**src/rtl/ahb_ral_ahb_master.sv**
```systemverilog
// AHB-Lite initiator issuing single 32-bit transfers from a valid/ready command port,
// returning read data and status (error / timeout) on a valid/ready response port.
module ahb_ral_ahb_master #(
   parameter int ADDR_W  = 32,
   parameter int DATA_W  = 32,
   parameter int TIMEOUT = 16
) (
   input  logic              hclk,
   input  logic              hresetn,
   input  logic              cmd_valid,
   output logic              cmd_ready,
   input  logic              cmd_write,
   input  logic [ADDR_W-1:0] cmd_addr,
   input  logic [DATA_W-1:0] cmd_wdata,
   output logic              rsp_valid,
   input  logic              rsp_ready,
   output logic [DATA_W-1:0] rsp_rdata,
   output logic              rsp_error,
   output logic              rsp_timeout,
   output logic              hsel,
   output logic [ADDR_W-1:0] haddr,
   output logic [1:0]        htrans,
   output logic              hwrite,
   output logic [2:0]        hsize,
   output logic [2:0]        hburst,
   output logic [DATA_W-1:0] hwdata,
   input  logic [DATA_W-1:0] hrdata,
   input  logic              hready,
   input  logic              hresp
);

   localparam int         CNT_W         = (TIMEOUT > 0) ? $clog2(TIMEOUT + 1) : 1;
   localparam logic [1:0] HTRANS_IDLE   = 2'b00;
   localparam logic [1:0] HTRANS_NONSEQ = 2'b10;

   typedef enum logic [1:0] {IDLE, ADDR, DATA, RESP} state_e;

   state_e              state_q, state_d;
   logic                cmd_ready_q, cmd_ready_d;
   logic                rsp_valid_q, rsp_valid_d;
   logic [DATA_W-1:0]   rsp_rdata_q, rsp_rdata_d;
   logic                rsp_error_q, rsp_error_d;
   logic                rsp_timeout_q, rsp_timeout_d;
   logic                hsel_q, hsel_d;
   logic [ADDR_W-1:0]   haddr_q, haddr_d;
   logic [1:0]          htrans_q, htrans_d;
   logic                hwrite_q, hwrite_d;
   logic [DATA_W-1:0]   hwdata_q, hwdata_d;
   logic [DATA_W-1:0]   wdata_q, wdata_d;
   logic [CNT_W-1:0]    cnt_q, cnt_d;
   logic [CNT_W-1:0]    cnt_sat_inc;

   logic cmd_fire;
   logic aligned;
   logic bus_busy;
   logic timeout_hit;

   assign cmd_fire    = (state_q == IDLE) && cmd_valid && cmd_ready_q;
   assign aligned     = (cmd_addr[1:0] == 2'b00);
   assign bus_busy    = (state_q == ADDR) || (state_q == DATA);
   assign cnt_sat_inc = (int'(cnt_q) >= TIMEOUT) ? cnt_q : cnt_q + CNT_W'(1);
   // Fires on the edge that would count the TIMEOUT-th consecutive stalled cycle
   assign timeout_hit = (TIMEOUT > 0) && bus_busy && !hready && (int'(cnt_q) + 1 >= TIMEOUT);

   always_ff @(posedge hclk or negedge hresetn) begin
      if (!hresetn) begin
         state_q       <= IDLE;
         cmd_ready_q   <= 1'b0;
         rsp_valid_q   <= 1'b0;
         rsp_rdata_q   <= '0;
         rsp_error_q   <= 1'b0;
         rsp_timeout_q <= 1'b0;
         hsel_q        <= 1'b0;
         haddr_q       <= '0;
         htrans_q      <= HTRANS_IDLE;
         hwrite_q      <= 1'b0;
         hwdata_q      <= '0;
         wdata_q       <= '0;
         cnt_q         <= '0;
      end else begin
         state_q       <= state_d;
         cmd_ready_q   <= cmd_ready_d;
         rsp_valid_q   <= rsp_valid_d;
         rsp_rdata_q   <= rsp_rdata_d;
         rsp_error_q   <= rsp_error_d;
         rsp_timeout_q <= rsp_timeout_d;
         hsel_q        <= hsel_d;
         haddr_q       <= haddr_d;
         htrans_q      <= htrans_d;
         hwrite_q      <= hwrite_d;
         hwdata_q      <= hwdata_d;
         wdata_q       <= wdata_d;
         cnt_q         <= cnt_d;
      end
   end

   always_comb begin
      state_d = state_q;
      case (state_q)
         IDLE: if (cmd_fire) state_d = aligned ? ADDR : RESP;
         ADDR: begin
            if (hready)           state_d = DATA;
            else if (timeout_hit) state_d = RESP;
         end
         DATA: if (hready || timeout_hit) state_d = RESP;
         RESP: if (rsp_ready) state_d = IDLE;
         default: state_d = IDLE;
      endcase
   end

   // Next values of the registered outputs; cmd_ready lags IDLE entry by one cycle
   always_comb begin
      cmd_ready_d   = (state_q == IDLE) && !cmd_fire;
      rsp_valid_d   = (state_d == RESP);
      rsp_rdata_d   = rsp_rdata_q;
      rsp_error_d   = rsp_error_q;
      rsp_timeout_d = rsp_timeout_q;
      hsel_d        = hsel_q;
      haddr_d       = haddr_q;
      htrans_d      = htrans_q;
      hwrite_d      = hwrite_q;
      hwdata_d      = hwdata_q;
      wdata_d       = wdata_q;
      cnt_d         = cnt_q;
      case (state_q)
         IDLE: begin
            if (cmd_fire && aligned) begin
               wdata_d  = cmd_wdata;
               hsel_d   = 1'b1;
               htrans_d = HTRANS_NONSEQ;
               haddr_d  = cmd_addr;
               hwrite_d = cmd_write;
               cnt_d    = '0;
            end else if (cmd_fire) begin
               rsp_error_d   = 1'b1;
               rsp_timeout_d = 1'b0;
               rsp_rdata_d   = '0;
            end
         end
         ADDR, DATA: begin
            cnt_d = hready ? '0 : cnt_sat_inc;
            if (timeout_hit) begin
               hsel_d        = 1'b0;
               htrans_d      = HTRANS_IDLE;
               rsp_rdata_d   = '0;
               rsp_error_d   = 1'b1;
               rsp_timeout_d = 1'b1;
            end else if (hready && state_q == ADDR) begin
               htrans_d = HTRANS_IDLE;
               hwdata_d = hwrite_q ? wdata_q : '0;
            end else if (hready) begin
               hsel_d        = 1'b0;
               rsp_rdata_d   = (hwrite_q || hresp) ? '0 : hrdata;
               rsp_error_d   = hresp;
               rsp_timeout_d = 1'b0;
            end
         end
         RESP: begin
            if (rsp_ready) begin
               rsp_error_d   = 1'b0;
               rsp_timeout_d = 1'b0;
            end
         end
         default: ;
      endcase
   end

   assign cmd_ready   = cmd_ready_q;
   assign rsp_valid   = rsp_valid_q;
   assign rsp_rdata   = rsp_rdata_q;
   assign rsp_error   = rsp_error_q;
   assign rsp_timeout = rsp_timeout_q;
   assign hsel        = hsel_q;
   assign haddr       = haddr_q;
   assign htrans      = htrans_q;
   assign hwrite      = hwrite_q;
   assign hwdata      = hwdata_q;
   assign hsize       = 3'b010;
   assign hburst      = 3'b000;

endmodule

```
**config.mk**
```make
export PLATFORM = ihp-sg13g2
export DESIGN_NAME = ahb_ral_ahb_master
export DESIGN_NICKNAME = d
export VERILOG_FILES = /design/src/rtl/ahb_ral_ahb_master.sv
export SDC_FILE = /design/constraint.sdc
export NUM_CORES = 1
export LEC_CHECK = 0
export BUFFER_PORTS_ARGS = -buffer_cell sg13g2_buf_2
export CAP_MARGIN = 10
export CORE_AREA = 22 22 170 173
export DETAILED_ROUTE_END_ITERATION = 6
export DIE_AREA = 0 0 192 195
export PLACE_DENSITY = 0.81
export SLEW_MARGIN = 25
export SYNTH_ARGS = -nofsm -noshare
export SYNTH_HDL_FRONTEND = slang
export SYNTH_SLANG_ARGS = --single-unit
```
**constraint.sdc**
```tcl
create_clock -name hclk -period 1.3 [get_ports hclk]
set_input_delay 0.195 -clock hclk [delete_from_list [all_inputs] [get_ports hclk]]
set_output_delay 0.195 -clock hclk [all_outputs]
set_load 0.02 [all_outputs]
```
==> results.txt, run 1 <==
status - finished with violations
failing checks - max-fanout violations
critical path endpoint category - flip-flop
Placed Cells incl. Taps - 778
n_diodes - 0
Worst-Margin Slew - 0.223 ns
vias in the first global route - 5352
Metal3 wire length - 11.0 mm
Comb pwr share - 20.0%
post-synth top area cell - dfrbpq_1
max-cap viol count - 0
Leakage - 551 nW
fin cells - 880
CTS Sinks - 142
post-route setup slack - 0.0643 ns
mean routed wirelength per cell - 31.2 um
GP Congestion - 0.604
via count - 5194
share of power burned in registers - 49.3%
maximum vdd drop - 9.77 mV
Final Hold Fails - 0
Clock power frac - 30.7%
crit path max fanout - 8
CTS buffer count - 49
# DRC - 0
CTS tree - built
Top Ports - 213
# port buffers - 205
Die ar. - 0.0374 mm2
worst hold margin - 0.00931 ns
RSZ-0062 raised after global routing - true
Mapped Area - 0.0110 mm2
Sw Pwr - 3.99 mW
Overall Global Routing Usage - 9.73%
f_max - 809 MHz
Power Dens Cells - 1100 mW/mm2
core area - 0.0218 mm2
total gr overflow - 0
first-pass GRT wire length - 41.0 mm
sw frac - 23.4%
Slew Limit Fails - 0
Slew HR - 91.1%
Metal4 WL - 1.19 mm
post-synth top area share - 63.3%
final worst-path cycle share - 95.1%
max-fanout violation count - 1
Final min period - 1.24 ns
clock transition at the registers of the reported paths - 0.03 ns
Die H - 195 um
die width - 192 um
Main synth FF type - dfrbpq_1
Nets - 971
Starting Density - 50.4%
CP startpoint kind - flip-flop
Area contributors post-synth - dfrbpq_1, mux2_1, nand2_1
Detailed Place HPWL - 19.7 mm
Seq cells post-synth - 142
# H-tree levels - 5
share of layout cells above drive strength 1 - 34.5%
Seq/Total Area, Yosys - 63.3%
Int Pwr - 13.1 mW
DR pass1 iterations - 4
Final TNS setup - 0 ns
WS Path Type - reg -> reg
Hold WC Path Type - in -> reg
yosys warns - 1
Worst EP arrival - 1.47 ns
largest net degree at the start of global routing - 17
Cell variety after synth - 31
Metal2 WL - 15.3 mm
worst skew pair latency - 0.37 ns
antenna viol nets, final - 0
CP required - 1.53 ns
worst slack, placed - -0.0562 ns
initial antenna violation count - 0
Clock Path Buffers - 3
Clk Tree Root Cell - buf_8
drt initial violations - 329
std cell rows - 39
Area growth, synth to finish - 40.6%
final setup fails - 0
number of vias per cell - 5.90
Final Skew - 0.00882 ns
Post-Route WL - 27.5 mm
Tapcells - 0
Mapped Cells - 518
PnR Total Power - 17.1 mW
post-synthesis average cell area - 21.2 um2
## layout by cell type, fill, tap and decap left out, types with 2 or more instances in the layout
cell             n
a21o_1           3
and2_1           7
buf_1           58
buf_16          16
buf_2          230
buf_4            4
buf_8           44
dfrbpq_1       139
dfrbpq_2         3
dlygate4sd3_1   37
inv_1           17
mux2_1          63
nand2_1        103
nand2b_1         2
nand3_1         38
nand4_1          2
nor2_1           5
nor2b_1          2
nor2b_2          2
nor3_1           4
nor4_2           2
o21ai_1         77
or2_1            4
tielo            6
xor2_1           3
## sequential cells by signal, summed over array words and instances (netlist names), 2 cells and up
name	count
hwdata	32
haddr	32
cnt_q	5
state_q	2
wdata_q	32
rsp_rdata	32
## metrics by stage
stage | utilization [%] | instance area [um2]
finish | 70.9 | 15500
floorplan | - | 11000
CTS | 70.4 | 15300
global placement | 60.7 | 13200
global route | 70.9 | 15500
detailed placement | 60.7 | 13200
## synthesized netlist by cell type (3+ instances only)
cell / count
o21ai_1: 77
inv_1: 3
or2_1: 4
mux2_1: 63
and2_1: 7
nor2_1: 5
buf_4: 11
nand2_1: 104
buf_2: 4
xor2_1: 3
nand3_1: 38
buf_8: 6
nor3_1: 4
dfrbpq_1: 142
buf_1: 23
a21o_1: 3
## worst paths after layout
kind	from	to	slack, ns	cells past startpoint
worst max-delay path	cnt_q[1]	rsp_rdata[20]	0.06	8
worst min-delay path	hrdata[0]	rsp_rdata[0]	0.009	3
worst max register to register	cnt_q[1]	rsp_rdata[20]	0.06	8
worst min register to register	haddr[1]	haddr[1]	0.27	1
max in group asynchronous	hresetn	hwdata[14]	0.68	3
min in group asynchronous	hresetn	hwdata[23]	0.23	2
## logic make-up (layout without fill, tap and decap cells)
logic type / Yosys count / count (layout) / synth area share, %
and+or+nand+nor: 175 / 175 / 13.1
xor gates and xnor gates: 4 / 4 / 0.528
other: 2 / 7 / 0.132
buffers and inverters: 49 / 406 / 5.56
muxes: 63 / 63 / 10.4
AOI/OAI and AO/OA: 83 / 83 / 7.05
DFF: 142 / 142 / 63.3
## cell type report
class                           instances  area [um2]
Multi-Input combinational cell        325        3410
Timing Repair Buffer                  340        3430
Fill cell                             884        6340
Sequential cell                       142        6960
Inverter                                3        16.3
Tie cell                                7        50.8
Clock inverter                         14        76.2
Clock buffer                           49        1500
## critical path, stage by stage (launching register included)
cell and delay (ns):
dfrbpq_1 0.18, buf_1 0.13, nand4_1 0.15, a21oi_2 0.18, nand2_2 0.11, buf_4 0.12
buf_2 0.12, nand2_1 0.05, o21ai_1 0.07
## power groups by stage
stage               sequential, mW  clock, mW  combinational, mW
floorplan                     8.71          0               1.71
global placement              8.35          0               3.10
detailed placement            8.40          0               3.21
CTS                           8.38       5.27               3.33
global route                  8.51       5.50               3.67
finish                        8.40       5.24               3.41
## routing by layer
layer / part of all wire [%] / GRT usage [%]
Metal5: 0 / 0
Metal4: 4.3 / 0.540
Metal3: 40 / 13.9
Metal2: 56 / 25.8
## what timing repair did
action                     4_1_cts  5_1_grt
hold buffers                    32        5
setup buffers                    2        0
setup endpoints to repair       28       49
pin swaps                        1        2
hold endpoints to repair        32        5
resized for setup                0       10
Note: power is estimated with default switching activity, not from simulation.
==> run 2, diff against run 1 <==
CELL_PAD_IN_SITES_DETAIL_PLACEMENT = 1   (was unset)
CELL_PAD_IN_SITES_GLOBAL_PLACEMENT = 2   (was unset)
CORE_AREA = 22 22 201 204   (was 22 22 170 173)
DIE_AREA = 0 0 223 226   (was 0 0 192 195)
PLACE_DENSITY = unset   (was 0.81)
PLACE_DENSITY_LB_ADDON = 0.1   (was unset)
==> results.txt, run 2 (same netlist as run 1, synthesis figures left out) <==
CTS Sinks - 142
Slew HR - 90.8%
Int Pwr - 13.2 mW
# H-tree levels - 5
final worst-path cycle share - 93.3%
Clock power frac - 30.6%
Worst-Margin Slew - 0.231 ns
commonest non-fill, non-tap cell in the layout - buf_2
clock transition at the registers of the reported paths - 0.03 ns
CP startpoint kind - flip-flop
failing checks - max-fanout violations
CP peak stage delay - 0.21 ns
total gr overflow - 0
share of layout cells above drive strength 1 - 33.1%
sw frac - 22.9%
Nets - 1007
core area - 0.0317 mm2
worst slack, placed - -0.0589 ns
max-fanout violation count - 1
Buf/Inv on CP - 2
Hold Path Depth - 2
critical path endpoint category - flip-flop
Power Dens Cells - 1070 mW/mm2
Fillers - 1996
status - finished with violations
Tapcells - 0
worst skew pair latency - 0.37 ns
CTS tree - built
Die H - 226 um
Final Skew - 0.00809 ns
WS Path Type - reg -> reg
crit path max fanout - 7
DR pass1 iterations - 4
Starting Density - 34.7%
Comb pwr share - 20.7%
f_max - 825 MHz
initial antenna violation count - 0
Final min period - 1.21 ns
Clk Tree Root Cell - buf_8
first-pass GRT wire length - 41.0 mm
fin util - 50.8%
CP required - 1.54 ns
GP Congestion - 0.601
final instance area - 0.0161 mm2
Area growth, synth to finish - 46.5%
Hold EP - wdata_q[31]
Sw Pwr - 3.93 mW
Clock Path Buffers - 3
number of vias per cell - 5.44
PnR Total Power - 17.2 mW
worst flop-to-flop path startpoint - state_q[0]
final setup fails - 0
max-cap viol count - 0
drt initial violations - 155
worst-path cell chain - nor4_2 > and2_2 > buf_2 > buf_2 > mux2_1
Worst path slowest cell - dfrbpq_2
most frequent cells in the layout - buf_2, dfrbpq_1, nand2_1, o21ai_1, dlygate4sd3_1
Worst Reg-to-Reg Cells - 5
post-route setup slack - 0.0872 ns
share of power burned in registers - 48.7%
RSZ-0062 raised after global routing - false
Post-Route WL - 28.0 mm
Leakage - 1040 nW
register-to-register setup slack - 0.09 ns
std cell rows - 47
mean routed wirelength per cell - 30.6 um
CP startpoint - state_q[0]
Worst EP arrival - 1.46 ns
r2r endpoint - wdata_q[14]
largest net degree at the start of global routing - 17
vias in the first global route - 5633
# port buffers - 205
maximum vdd drop - 14.5 mV
Hold WC Path Type - in -> reg
CTS buffer count - 49
Slew Limit Fails - 0
antenna viol nets, final - 0
Final Hold Fails - 0
cell mode on critical path - buf_2
worst hold margin - 0.0208 ns
Top Ports - 213
Overall Global Routing Usage - 7.31%
Die ar. - 0.0504 mm2
n_diodes - 0
Detailed Place HPWL - 21.9 mm
die width - 223 um
# DRC - 0
top cell family by delay on the critical path - simple AND/OR/NAND/NOR gates
area of placed instances - 0.0132 mm2
via count - 4983
worst min-delay path startpoint - cmd_wdata[31]
run 2: changes by cell type in the layout (fill, tap and decap cells not counted), sizes merged:
cell         delta
dlygate4sd3    +40
buf             -4
run 2: routing by layer:
metal | vias to the layer above | wire, um | track usage (%)
Metal1 | 2648 | - | -
Metal2 | 2297 | 14400 | 17.1
Metal3 | 38 | 13200 | 12.5
Metal4 | 0 | 367 | 0
Metal5 | - | 0 | 0
run 2: area by class of cell:
type | count | area, um2 | share of cell area [%]
Tie cell | 7 | 50.8 | 0.315
Sequential cell | 142 | 6970 | 43.3
Clock buffer | 49 | 1500 | 9.34
Clock inverter | 14 | 76.2 | 0.473
Inverter | 3 | 16.3 | 0.101
Multi-Input combinational cell | 325 | 3430 | 21.3
Timing Repair Buffer | 376 | 4060 | 25.2
run 2: metrics by stage:
step,TNS (ns),instances
2_1_floorplan,0,523
3_3_place_gp,-0.245,773
3_5_place_dp,-1.51,775
4_1_cts,0,893
6_report,0,916
5_1_grt,0,916
run 2: worst max-delay path by stage:
stage	endpoint	cells after the start
floorplan	rsp_rdata[0]	9
global placement	haddr[18]	6
detailed placement	wdata_q[10]	6
CTS	rsp_rdata[22]	7
global route	rsp_rdata[28]	7
finish	wdata_q[14]	5
run 2: timing repair:
item,4_1_cts,5_1_grt
hold buffers,55,22
setup buffers,0,1
gates cloned,0,0
resized for setup,6,11
pin swaps,0,3
setup endpoints to repair,33,44
hold endpoints to repair,55,22
run 2: power by group through the flow:
stage          Clock (mW)  Sequential [mW]  Combinational (mW)
3_3_place_gp            0             8.39                3.31
5_1_grt              5.55             8.49                3.88
4_1_cts              5.33             8.37                3.52
3_5_place_dp            0             8.41                3.39
2_1_floorplan           0             8.71                1.71
6_report             5.26             8.36                3.55
